### config.mk
export PLATFORM = asap7
export DESIGN_NAME = johnson_counter_param
export DESIGN_NICKNAME = d
export VERILOG_FILES = /design/src/rtl/johnson_pkg.sv /design/src/rtl/jc_decode.sv /design/src/rtl/johnson_counter_param.sv
export SDC_FILE = /design/constraint.sdc
export NUM_CORES = 1
export LEC_CHECK = 0
export BUFFER_PORTS_ARGS = -buffer_cell BUFx4_ASAP7_75t_R
export CORE_UTILIZATION = 50
export CORNER = BC
export DETAILED_ROUTE_END_ITERATION = 8
export PLACE_DENSITY_LB_ADDON = 0.15
export SETUP_SLACK_MARGIN = 2.0
export SKIP_LAST_GASP = 1
export SYNTH_ARGS = -nofsm -noshare
export SYNTH_HDL_FRONTEND = slang
export SYNTH_SLANG_ARGS = --single-unit
### constraint.sdc
# times in ps, capacitances in fF
create_clock -name clk -period 290 [get_ports clk]
set_input_delay 58 -clock clk [delete_from_list [all_inputs] [get_ports clk]]
set_output_delay 58 -clock clk [all_outputs]
set_load 1 [all_outputs]
### src/rtl/johnson_pkg.sv
// Shared helpers for the Johnson (twisted-ring) counter.
//   jc_valid : 1 when a code of the given width is a legal Johnson state
//   jc_next  : one step forward (dir=0) or reverse (dir=1)
//   JC_ZERO  : the all-zeros state
// Codes are carried in a 32-bit container (the maximum ring length). The
// live width is passed in, and bits above that width are ignored or cleared.
package johnson_pkg;

  localparam int JC_MAX_W = 32;
  localparam logic [JC_MAX_W-1:0] JC_ZERO = '0;

  // A legal code is either ones packed from the MSB or ones packed from the
  // LSB. In both shapes the bit string changes value at most once.
  function automatic logic jc_valid(input logic [JC_MAX_W-1:0] code, input int w);
    int edges;
    edges = 0;
    for (int i = 0; i < JC_MAX_W - 1; i++)
      if (i < w - 1 && code[i] != code[i+1]) edges++;
    return (edges <= 1);
  endfunction

  // Forward: {~c[0], c[w-1:1]}. Reverse: {c[w-2:0], ~c[w-1]}.
  function automatic logic [JC_MAX_W-1:0] jc_next(input logic [JC_MAX_W-1:0] code,
                                                  input logic dir, input int w);
    logic [JC_MAX_W-1:0] mask;
    logic [JC_MAX_W-1:0] nxt;
    mask = (w >= JC_MAX_W) ? '1 : ((32'd1 << w) - 32'd1);
    if (!dir) nxt = (code >> 1) | ({31'd0, ~code[0]} << (w - 1));
    else      nxt = (code << 1) | {31'd0, ~code[w-1]};
    return nxt & mask;
  endfunction

endpackage

### src/rtl/jc_decode.sv
// Combinational Johnson-code decoder.
//   code  : WIDTH-bit code under test
//   valid : code is one of the 2*WIDTH legal states
//   phase : binary index of code in the sequence (0 for an illegal code)
module jc_decode
  import johnson_pkg::*;
#(
  parameter  int WIDTH = 4,
  localparam int PH_W  = $clog2(2 * WIDTH)
) (
  input  logic [WIDTH-1:0] code,
  output logic             valid,
  output logic [PH_W-1:0]  phase
);

  int ones;

  always_comb begin
    valid = jc_valid(32'(code), WIDTH);
    ones  = $countones(code);
    phase = '0;
    // An MSB-packed code sits at index k = popcount. An LSB-packed code with
    // j ones sits at 2*WIDTH - j. A zero code and an illegal code both read 0.
    if (valid && code != '0) begin
      if (code[WIDTH-1]) phase = PH_W'(ones);
      else               phase = PH_W'(2 * WIDTH - ones);
    end
  end

endmodule

### src/rtl/johnson_counter_param.sv
// Parametrised Johnson counter with up/down stepping, clear and load.
// Illegal codes are corrected to all-zeros, and the correction raises err.
//   clk, n_rst     : clock, asynchronous active-low reset
//   en, dir        : step enable, direction (0 forward, 1 reverse)
//   clr, load      : synchronous clear / parallel load (clr > load > en)
//   load_val       : value to load; an illegal value loads zero and flags err
//   cnt, phase     : registered state, combinational phase index
//   wrap, err      : registered one-cycle pulses
module johnson_counter_param
  import johnson_pkg::*;
#(
  parameter  int WIDTH = 4,
  localparam int PH_W  = $clog2(2 * WIDTH)
) (
  input  logic             clk,
  input  logic             n_rst,
  input  logic             en,
  input  logic             dir,
  input  logic             clr,
  input  logic             load,
  input  logic [WIDTH-1:0] load_val,
  output logic [WIDTH-1:0] cnt,
  output logic [PH_W-1:0]  phase,
  output logic             wrap,
  output logic             err
);

  logic [WIDTH-1:0] cnt_q, cnt_d, cnt_step;
  logic             wrap_q, wrap_d, err_q, err_d;
  logic             cnt_valid, ld_valid;
  logic [PH_W-1:0]  ld_phase_unused;

  jc_decode #(.WIDTH(WIDTH)) u_cnt_dec (.code(cnt_q),    .valid(cnt_valid), .phase(phase));
  jc_decode #(.WIDTH(WIDTH)) u_ld_dec  (.code(load_val), .valid(ld_valid),  .phase(ld_phase_unused));

  assign cnt_step = WIDTH'(jc_next(32'(cnt_q), dir, WIDTH));

  always_comb begin
    cnt_d  = cnt_q;
    wrap_d = 1'b0;
    err_d  = 1'b0;
    if (clr) begin
      cnt_d = '0;
    end else if (load) begin
      if (ld_valid) cnt_d = load_val;
      else begin
        cnt_d = '0;
        err_d = 1'b1;
      end
    end else if (en) begin
      if (cnt_valid) begin
        cnt_d  = cnt_step;
        // Only a counting step from a nonzero legal state into zero is a
        // wrap. That is 0..01 forward or 10..0 reverse.
        wrap_d = (cnt_q != JC_ZERO[WIDTH-1:0]) && (cnt_step == '0);
      end else begin
        cnt_d = '0;
        err_d = 1'b1;
      end
    end
  end

  always_ff @(posedge clk or negedge n_rst) begin
    if (!n_rst) begin
      cnt_q  <= '0;
      wrap_q <= 1'b0;
      err_q  <= 1'b0;
    end else begin
      cnt_q  <= cnt_d;
      wrap_q <= wrap_d;
      err_q  <= err_d;
    end
  end

  assign cnt  = cnt_q;
  assign wrap = wrap_q;
  assign err  = err_q;

endmodule

==> results.md, run 1 <==
Detailed routing:
- In this run the remaining antenna-violating nets after routing total 0.
- Using the TritonRoute via totals, the vias-per-cell ratio works out to around 5.5.
- The first routing iteration left 21 violations.
- Dividing the detail-routed wire length by the instance count gives about 1.4 um.
- The pre-antenna-repair detailed-routing pass consisted of 3 iterations.
- The number of remaining DRC errors is 0.
- The count of vias placed by the detailed router is 688.
- The final layout contains routed wiring with a total length of 168 um.

STA:
- Setup repair after global routing left no endpoint under its margin.
- Derived from the worst setup path, the maximum achievable clock frequency is between 4000 and 5000 MHz.
- The final-report max-slew violation count is 0.
- Of the available clock period, the critical path in the final layout requires approximately 77%.
- The headroom to the max-slew limit is between 70% and 80%.
- The setup skew after layout is between 1 and 1.5 ps.
- After layout, the worst setup slack is between 60 and 70 ps.
- The number of failing setup endpoints in the final timing report is 0.
- Counting I/O delays and the setup requirement, the final critical path takes around 220 ps.
- The post-route setup TNS is 0 ps.
- The actual slew at the worst max-slew pin is about 73 ps.
- The number of failing hold endpoints at the final stage is 0.

Die:
- For this configuration, the core starts out at a cell density of 53.2%.
- The boundary pin count is 19.
- The die outline width is 6.26 um.
- After floorplanning, the core was sized to cover between 15 and 20 um2.
- The floorplan step set the die height to approximately 6.3 um.
- The die covers 39.2 um2.
- The number of standard-cell rows in the floorplan is 15.

Setup path:
- The endpoint class of the critical path is a primary output.
- Along the worst path, the maximum fanout reaches 8.
- For the worst setup path, the data arrival time is 165 ps.
- The worst register-to-register path begins at cnt[0].
- For this design, the slowest cell found on the critical path is DFFASRHQNx1.
- In this design, the stage delay of the slowest critical-path cell is 67 ps.
- Grouping stages by cell kind, the critical path spends the most delay in flip-flops.
- Traced cell by cell, the critical path runs through INVx3, OA21x2, OA21x2, BUFx4.
- Data on the critical path is required at its endpoint by between 200 and 250 ps.
- The critical path class is reg -> out.
- The critical path launch point type is a register.
- The number of buffers and inverters on the critical path is 2.
- The critical path startpoint is cnt[2].
- The most used cell along the critical path is OA21x2.

Clocking:
- For the worst-skew pair, the clock arrives at the later sink with an insertion delay of roughly 26 ps.
- In this run the number of H-tree levels came out at 1.
- Once the clock tree was built, the setup fixing pass inserted 0 buffers.
- For this design, the CTS-stage hold fixing added 0 buffers.
- Clock tree synthesis inserted a total of 3 buffers.
- The clock net in this run drives a total of 6 sinks.
- TritonCTS built the clock tree.
- The number of gates resized after cts is 0.
- Clock-pin slew was measured on the worst setup and hold paths at 9 ps.
- The longest clock path from root to sink contains 2 buffers.
- The tree is rooted in a BUFx2.

Place:
- Timing analysis after detailed placement gives a worst setup slack of around 96 ps.
- The congestion estimate from routability-driven global placement came to roughly 0.49.
- Including well taps, the total number of placed cells is between 100 and 150.
- The number of buffer cells added on primary ports is 18.
- Once placement finished, the instance area stood at roughly 12 um2.
- Detailed placement ended at an HPWL of ~150 um.

Global routing:
- The residual overflow from global routing is 0.
- The global-route usage over all layers is 5.79%.
- The number of global-route vias before repair is roughly 710.
- The pin count of the biggest net entering global routing is 9.
- The first global-routing pass estimated 274 um of wire.

Logic synthesis:
- The part of the Yosys area used for sequential elements is 25.1%.
- For this run, the number of Yosys warnings is 1.
- After synthesis, the mean cell area works out to 0.128 um2.
- Synthesis instantiated 27 different standard cells from the library.
- The synthesized design contains 6 register bits.
- The synthesized netlist occupies a cell area of 9.07 um2.
- The async set-or-reset flop fraction in the synthesized netlist is 100%.
- The most used flip-flop cell after synthesis is DFFASRHQNx1.
- After technology mapping, the gate count stands at just over 70.

Worst hold path:
- The type of the worst min-delay path is in -> async.

Cells and area:
- The share of the core filled with cells in the final layout is ~70%.
- Leaving out fill and tap cells, the most frequent cell in the layout is BUFx4.
- The antenna diode count is 0.
- With fillers left out, the area of the finished cells amounts to roughly 12 um2.
- The growth of design area from synthesis to finish is 29.9%.
- The fraction of final layout cells with drive strength greater than 1 is 52.1%.
- In the layout the commonest cells are BUFx4, INVx1.
- The finished layout holds around 120 standard cells, fillers aside.
- The count of nets after finishing is 106.

Run:
- Max-cap violations in this run came to 0.

Power:
- The leakage component of the power is 6.39 nW.
- For this design the ratio of total power to cell area is approximately 8400 nW/um2.
- The maximum ir drop on the vdd rail is ~2200 uV.

Status:
- The run finished with clean final reports.
==> where the power goes <==
| group | internal, mW | switching, mW |
|---|---|---|
| Sequential | 0.0230 | 0.00593 |
| Clock | 0.0137 | 0.0106 |
| Combinational | 0.0274 | 0.0184 |
==> final cells by class <==
| type | count | area, um2 |
|---|---|---|
| multi-input combinational | 50 | 5.70 |
| fill | 101 | 5.28 |
| sequential | 6 | 2.27 |
| timing repair buffer | 18 | 1.84 |
| tap | 30 | 0.875 |
| inverter | 11 | 0.612 |
| tie | 6 | 0.262 |
| clock buffer | 3 | 0.219 |
==> through the flow <==
step / total power, mW / hold WS, ps
final: 0.0990 / 29.1
after global routing: 0.102 / 28.4
after CTS: 0.0993 / 29.2
after detailed placement: 0.0751 / 59.9
after global placement: 0.0748 / 59.9
after floorplan: 0.0614 / 41.1
==> synth_stat cells, types with 2 or more instances <==
library cell  count  share of area [%]
INVx1             8                3.9
AND2x2            6                5.8
DFFASRHQNx1       6                 25
NAND2x1           6                5.8
NOR2x1            5                4.8
OA21x2            5                5.6
AND3x1            3                2.9
AO21x1            3                2.9
AO221x2           3                5.3
BUFx6f            3                4.8
OA211x2           3                3.9
AND4x1            2                2.3
AO211x2           2                5.1
AOI211x1          2                3.9
OR3x2             2                2.3
==> state kept, by name, indices dropped and copies added (netlist names) <==
register / flops
cnt: 4
err: 1
wrap: 1
==> logic make-up after synthesis <==
logic type	Yosys count	synth area share (%)
xor+xnor	2	3.54
buf+inv	14	11.6
compound gates	21	31.5
simple gates	27	27.8
other cells	1	0.482
flops	6	25.1
==> per-layer routing <==
| layer | wire length, um | vias to the layer above | track usage [%] |
|---|---|---|---|
| M1 | - | 287 | - |
| M2 | 64 | 357 | 13.4 |
| M3 | 80 | 31 | 11.2 |
| M4 | 14 | 13 | 1.04 |
| M5 | 8 | 0 | 2.73 |
| M6 | 0 | 0 | 0 |
| M7 | 0 | - | 0 |
==> final timing paths <==
check | cells after the start | end | slack [ps]
max | 4 | phase[2] | 67
max in group asynchronous | 1 | err | 249
min reg2reg | 2 | wrap | 72
min in group clk | 2 | err | 44
max reg2reg | 4 | cnt[0] | 118
min | 1 | cnt[0] | 29
Power figures use the tool's default switching activity.
==> inputs of run 2 (changes only) <==
--- a/config.mk
+++ b/config.mk
@@ -5,6 +5,7 @@
 export SDC_FILE = /design/constraint.sdc
 export NUM_CORES = 1
 export LEC_CHECK = 0
+export ABC_AREA = 1
 export BUFFER_PORTS_ARGS = -buffer_cell BUFx4_ASAP7_75t_R
 export CORE_UTILIZATION = 50
 export CORNER = BC
==> constraint.sdc (replaced) <==
# times in ps, capacitances in fF
create_clock -name clk -period 230 [get_ports clk]
set_input_delay 46 -clock clk [delete_from_list [all_inputs] [get_ports clk]]
set_output_delay 46 -clock clk [all_outputs]
set_load 1 [all_outputs]
==> run 2 against run 1 <==
Against the previous run:
- hold slack worse by 11 ps
- highest routed layer unchanged
- sequential power rose by 21%
- clock-buffer cell count is the same
- register-to-register slack got worse by 65 ps
- first-iteration DRC count is 14% lower
- synthesized cell count rose by 20%
- cell area increased by 7.2%
- critical path depth unchanged
- die area is 4.9% higher
==> results.md, run 2 <==
Logic synthesis:
- The post-synthesis cell count is between 80 and 90.
- Counting distinct cell types in the post-synthesis netlist gives 23.
- In the synthesized netlist the dominant register cell turns out to be DFFASRHQNx1.
- The share of the Yosys chip area taken by registers is about a quarter.
- In the synthesized netlist, the cells that appear most often are INVx1, NOR2x1, NAND2x1.
- After synthesis, the cell types taking the most area are DFFASRHQNx1, NOR2x1, NAND2x1.
- The most common cell in the synthesized netlist is INVx1.
- The synthesized area per cell is approximately 0.11 um2.
- The number of warnings printed during yosys synthesis is 1.
- The area share of the largest cell type after synthesis is approximately a quarter.
- Synthesis inferred 6 register bits.
- The async set-or-reset flop fraction in the synthesized netlist is between 90% and 100%.
- The combined area of all synthesized cells is approximately 10 um2.
- Summed over all instances, the cell type with the most area after synthesis is DFFASRHQNx1.

Power:
- Per report_power, the combinational group accounts for roughly 50% of the total.
- The net switching fraction of the power is 40.2%.
- The share of total power dissipated in sequential elements is 26.4%.
- The maximum ir drop on the vdd rail is around 2700 uV.
- The internal portion of the total power is ~0.079 mW.
- The leakage component of the power is between 6 and 7 nW.
- The net switching component of the power is 0.0530 mW.
- Dividing total power by cell area gives a power density of between 10000 and 15000 nW/um2.
- The clock network fraction of total power is 23.5%.

Setup path:
- On the critical path the largest part of the delay comes from flip-flops.
- The worst setup path is launched from a register.
- For this run, the slowest stage of the critical path takes between 60 and 70 ps.
- The worst path required time is between 150 and 200 ps.
- Data arrives at the worst endpoint at between 150 and 200 ps.
- The critical path contains buffers and inverters numbering 2 combined.
- The worst-path maximum fanout is 8.
- The worst setup path is captured at a primary output.
- By startpoint and endpoint, the worst setup path is classified as reg -> out.
- Among all stages on the critical path, the largest delay is contributed by DFFASRHQNx1.
- The signal on the critical path passes through INVx1, NOR2x1, OA21x2, BUFx4.

Cells and area:
- Once layout is complete, the utilization of the core stands at between 60% and 70%.
- The number of antenna diodes in the final layout is 0.
- The count of nets after finishing is between 100 and 150.
- Leaving out fill and tap cells, the most frequent cell in the layout is BUFx4.
- The fraction of final layout cells with drive strength greater than 1 is a little under a third.
- The number of flip-flops in the largest register is 4.
- In the layout the commonest cells are BUFx4, INVx1, NOR2x1.
- Once layout is complete, the cells apart from fillers number 140.
- Compared with the post-synthesis result, the final layout area differs by 29.8%.
- After routing the design area is ~13 um2.

Place:
- Timing analysis after detailed placement gives a worst setup slack of 53.9 ps.
- Routability-driven placement finished with a final weighted congestion of 0.481.
- The number of buffer cells added on primary ports is 18.
- The placed cell count is approximately 140.
- The post-placement cell area is 12.4 um2.
- The placed wire-length estimate is about 160 um.

STA:
- For the pin with the worst max-slew slack, the measured transition is roughly 59 ps.
- The peak clock frequency supported by timing is 4860 MHz.
- The number of failing hold endpoints at the final stage is 0.
- The post-route setup TNS is 0 ps.
- Setup violations remaining at the end of the flow were counted as 0.
- Headroom to the max-slew limit came out at roughly 82%.
- The final-report max-slew violation count is 0.
- The setup skew after layout is ~1.2 ps.
- Setup repair after global routing left no endpoint under its margin.
- The final critical delay including setup and external delays is between 200 and 250 ps.
- The final worst slack is roughly 24 ps.
- Of the available clock period, the critical path in the final layout requires between 80% and 90%.

Clocking:
- TritonCTS built the clock tree.
- The maximum level of the CTS H-tree is 1.
- The clock reaches the later pin of the worst-skew pair after between 20 and 30 ps.
- The number of hold buffers added after CTS was 0.
- The number of setup buffers added after CTS is 0.
- The clock passes through at most 2 buffers.
- The number of gates resized after cts is 0.
- The total clock buffers created by CTS is 3.
- CTS saw 6 sinks.
- After clock tree synthesis, the clock-pin slew on the worst setup and hold paths is between 9 and 10 ps.
- In this run the clock root is driven by a BUFx2.

Die:
- In this run the horizontal extent of the chip is 6.41 um.
- The number of standard-cell rows in the floorplan is 16.
- The die covers roughly 41 um2.
- In this run the vertical extent of the chip is between 6 and 7 um.
- Once the floorplan was initialized, standard cells occupied between 50% and 60% of the core.
- In this run the standard cell core region covers 18.9 um2.
- Pin placement for this block handled 19 I/O pins.

Detailed routing:
- Dividing the detail-routed via count by the number of cells gives around 5.3.
- The number of remaining DRC errors is 0.
- The first-pass iteration count of the detailed router is 3.
- The count of vias placed by the detailed router is 742.
- Summed over all layers, the routed wires come to 177 um.
- Dividing the detail-routed wire length by the instance count gives 1.26 um.
- The violation count after the first detailed-route iteration is 18.
- The post-route antenna net violation count is 0.

Global routing:
- The first global-routing pass estimated around 320 um of wire.
- The global-route usage over all layers is about 6%.
- The pin count of the biggest net entering global routing is 9.
- The number of global-route vias before repair came to around 760.
- The residual overflow from global routing is 0.

Run:
- The number of maximum-capacitance violations is 0.

Status:
- The flow ran to the end, and the final reports show no timing, DRC or antenna violations.

Worst hold path:
- The type of the worst min-delay path is in -> async.
==> run 2: cell types whose count changed after synthesis, sizes merged, moves of 4 or more <==
cell / delta
NAND2: +5
NOR2: +8
INV: +4
AOI21: +5
OAI21: +6
==> run 2: per-stage QoR <==
stage / total power [mW] / hold slack, ps
final: 0.132 / 17.7
after global routing: 0.137 / 16.7
after CTS: 0.132 / 17.3
after detailed placement: 0.101 / 48.6
after global placement: 0.101 / 48.5
after floorplan: 0.0833 / 29.1
==> run 2: routing by layer <==
layer	wire [um]	vias up	track usage, %
M3	85	34	11.3
M6	0	0	0
M7	0	-	0
M1	-	305	-
M2	66	387	12.8
M5	10	0	2.90
M4	15	16	3.23
==> run 2: kinds of logic (layout without fill, tap and decap cells) <==
logic type             count (synthesis)  in the layout  share of synthesized area, %
XOR/XNOR                               3              3                          5.25
buffers and inverters                 18             36                          10.3
AO/OA/AOI/OAI                         19             19                          21.6
other                                  1              6                         0.450
AND/OR/NAND/NOR                       38             38                          39.0
flip-flops                             6              6                          23.4
==> run 2: cell type report <==
type	instances	area, um2
tie cells	6	0.262
repair buffers	18	1.84
flip-flops and latches	6	2.27
well taps	32	0.933
multi-input cells	60	6.40
clock buffers	3	0.219
inverters	15	0.700
fillers	118	6.27
==> run 2: worst paths after layout <==
check                       start  endpoint  slack [ps]  depth (start not counted)
min                         n_rst    cnt[0]          18                          1
max in group asynchronous   n_rst       err         202                          1
max                        cnt[3]  phase[0]          24                          4
min in group clk             load       err          43                          2
min reg2reg                cnt[0]    cnt[0]          72                          3
max reg2reg                cnt[2]       err          53                          5
==> run 2: worst register-to-register path: stages, from the launching register on <==
cell	delay, ps
DFFASRHQNx1	64
XNOR2x1	29
NOR2x1	27
NOR2x2	17
NOR2x1	9
OA21x2	17
==> run 2: power groups by stage <==
stage	logic (mW)	clock network [mW]	registers, mW
final	0.0660	0.0311	0.0349
after global routing	0.0689	0.0329	0.0353
after CTS	0.0663	0.0312	0.0349
after detailed placement	0.0661	0	0.0354
after global placement	0.0659	0	0.0353
after floorplan	0.0511	0	0.0322
==> inputs of run 3 (changes only) <==
==> constraint.sdc (replaced) <==
# times in ps, capacitances in fF
create_clock -name clk -period 200 [get_ports clk]
set_input_delay 40 -clock clk [delete_from_list [all_inputs] [get_ports clk]]
set_output_delay 40 -clock clk [all_outputs]
set_load 1 [all_outputs]
==> run 3 against run 2 <==
Against the previous run:
- sequential share of layout area shrank 0.60 points
- flip-flop and latch count did not move
- hold slack lost 6.3 ps
- routed wire length decreased by 5.1%
- clock-buffer cell count stayed put
- largest cell class unchanged
- largest power group unchanged
==> results.md, run 3 (synthesis gave the netlist of run 2 again) <==
STA:
- For the pin with the worst max-slew slack, the measured transition is 46.6 ps.
- Setup repair after global routing left no endpoint under its margin.
- The number of failing setup endpoints in the final timing report is 0.
- For the final database, setup skew stands at ~1.2 ps.
- The part of the cycle the worst path needs is 96.4%.
- Derived from the worst setup path, the maximum achievable clock frequency is 5180 MHz.
- Across all setup checks in the final design, the least slack found is approximately 7.1 ps.
- The final critical delay including setup and external delays is 193 ps.
- Measured against its own limit, the worst slew margin works out to a little under nine tenths.
- The final-report max-slew violation count is 0.
- The number of failing hold endpoints at the final stage was 0.
- The tightest hold path in the finished design has a slack of between 10 and 15 ps.
- For the final routed database, the setup TNS stands at 0 ps.

Die:
- The initial utilization of the core area, before any placement, comes to roughly 51%.
- In this run the count of I/O pins placed on the die edge is 19.
- The number of standard-cell rows in the floorplan is 16.
- The floorplan step defined a die boundary enclosing ~41 um2.
- The core outline area is ~19 um2.
- The die is approximately 6.4 um wide.
- The die height is 6.41 um.

Clocking:
- CTS built an H-tree with a depth of 1.
- The insertion delay to the later sink of the worst-skew pair is between 20 and 30 ps.
- The cell sitting at the root of the clock tree is a BUFx2.
- The count of clock tree sinks is 6.
- The TritonCTS clock tree is done.
- The worst-case clock buffer depth is 2.
- The total clock buffers created by CTS is 3.
- The post-CTS clock slew at the launch and capture registers of the worst setup and hold paths is about 9.1 ps.

Cells and area:
- The number of flip-flops in the largest register is 4.
- The library cells used most frequently in the layout, excluding fill and tap cells, are BUFx4, INVx1, NOR2x1.
- The antenna diode count is 0.
- The growth of design area from synthesis to finish is 34.3%.
- Leaving out fill and tap cells, the most frequent cell in the layout is BUFx4.
- The count of nets after finishing is ~130.
- Of the cells placed in the final design, the portion with a size suffix greater than 1 is 33.6%.

Power:
- The worst-case IR drop observed on VDD is approximately 4100 uV.
- The leakage component of the power is roughly 7.4 nW.
- For this design the ratio of total power to cell area is around 12000 nW/um2.

Place:
- The placed wire-length estimate is 147 um.
- Prior to clock tree synthesis, the placed netlist has a worst setup slack of approximately 23 ps.
- The number of buffer cells added on primary ports is 18.
- At the end of routability-driven placement, the weighted congestion stood at 0.462.

Setup path:
- The peak per-stage delay on the critical path is 55 ps.
- The worst setup path is of the reg -> out kind.
- Along the worst path, the maximum fanout reaches 6.
- The endpoint class of the critical path is a primary output.
- The reg-to-reg critical path startpoint is cnt[1].
- The arrival time at the worst endpoint is between 150 and 200 ps.
- The worst setup path is launched from a register.
- Traced cell by cell, the critical path runs through INVx2, OA21x2, OA21x2, BUFx4.
- The worst path required time is between 150 and 200 ps.
- In this run the critical register-to-register path is captured at err.
- The worst register-to-register path has a depth of 7.
- The reg2reg setup slack is approximately 19 ps.
- The slowest stage cell on the critical path is DFFASRHQNx1.
- The cell that appears most often on the critical path is OA21x2.

Detailed routing:
- The wire length reported by the detailed router is ~170 um.
- The routed length on M2 is around 66 um.
- The routed via count divided by cell count is ~5.3.
- After detailed routing, the M3 layer carries around 81 um of wire.
- The wire length on M4 is ~10 um.
- The count of vias placed by the detailed router is between 700 and 800.
- The violation count after the first detailed-route iteration is 4.
- After detailed routing, the average wire length per cell comes to 1.16 um.
- The post-route antenna net violation count is 0.
- The first TritonRoute pass finished after 2 iterations.
- The number of remaining DRC errors is 0.

Global routing:
- The pin count of the biggest net entering global routing is 8.
- The number of global-route vias before repair is between 700 and 800.
- The first-pass GRT wire length is 303 um.
- Global routing consumed, over all layers together, under 10% of the routing resources.
- Global routing finished with a remaining overflow of 0.

Run:
- The number of maximum-capacitance violations is 0.

Status:
- The flow ran to the end, and the final reports show no timing, DRC or antenna violations.

Worst hold path:
- The type of the worst min-delay path is in -> async.
run 3: cell types whose count changed in the layout (fill, tap and decap cells not counted):
cell / before / now
BUFx3: 0 / 5
run 3: routing by layer:
metal	track usage (%)	share of wire [%]
M2	11.1	39
M3	11.8	48
M4	1.72	6.0
M5	2.59	5.4
M6	0	0
M7	0	0
run 3: timing repair:
| action | 4_1_cts | 5_1_grt |
|---|---|---|
| setup buffers | 5 | 0 |
| setup endpoints to repair | 2 | 0 |
| hold buffers | 0 | 0 |
| resized for setup | 0 | 0 |
run 3: through the flow:
stage | cell area [um2] | std cells | power [mW] | util, %
finish | 13.1 | 145 | 0.156 | 69.1
global placement | 12.4 | 137 | 0.116 | 65.7
detailed placement | 12.4 | 137 | 0.116 | 65.7
CTS | 13.1 | 145 | 0.156 | 69.1
global route | 13.1 | 145 | 0.161 | 69.1
floorplan | 9.94 | 90 | 0.0958 | -
run 3: cell type report:
type / count / area (um2)
Clock buffer: 3 / 0.219
Fill cell: 123 / 5.83
Inverter: 15 / 0.700
Multi-Input combinational cell: 60 / 6.40
Sequential cell: 6 / 2.27
Tap cell: 32 / 0.933
Tie cell: 6 / 0.262
Timing Repair Buffer: 23 / 2.27
run 3: worst max-delay path by stage:
| stage | startpoint | endpoint | cells past startpoint |
|---|---|---|---|
| after global placement | cnt[2] | err | 5 |
| after CTS | cnt[0] | phase[2] | 4 |
| after global routing | cnt[0] | phase[2] | 4 |
| after detailed placement | cnt[2] | err | 5 |
| after floorplan | cnt[1] | err | 5 |
| final | cnt[0] | phase[2] | 4 |
run 3: report_power, final:
| part | internal (mW) | switching, mW |
|---|---|---|
| clock network | 0.0199 | 0.0155 |
| logic | 0.0410 | 0.0420 |
| registers | 0.0336 | 0.00355 |
| total | 0.0944 | 0.0611 |
run 3: critical path, delay by kind of cell (launching register included):
family                 cells  cell delay, ps
buffers and inverters      2              38
AO/OA/AOI/OAI              2              34
flip-flops                 1              55
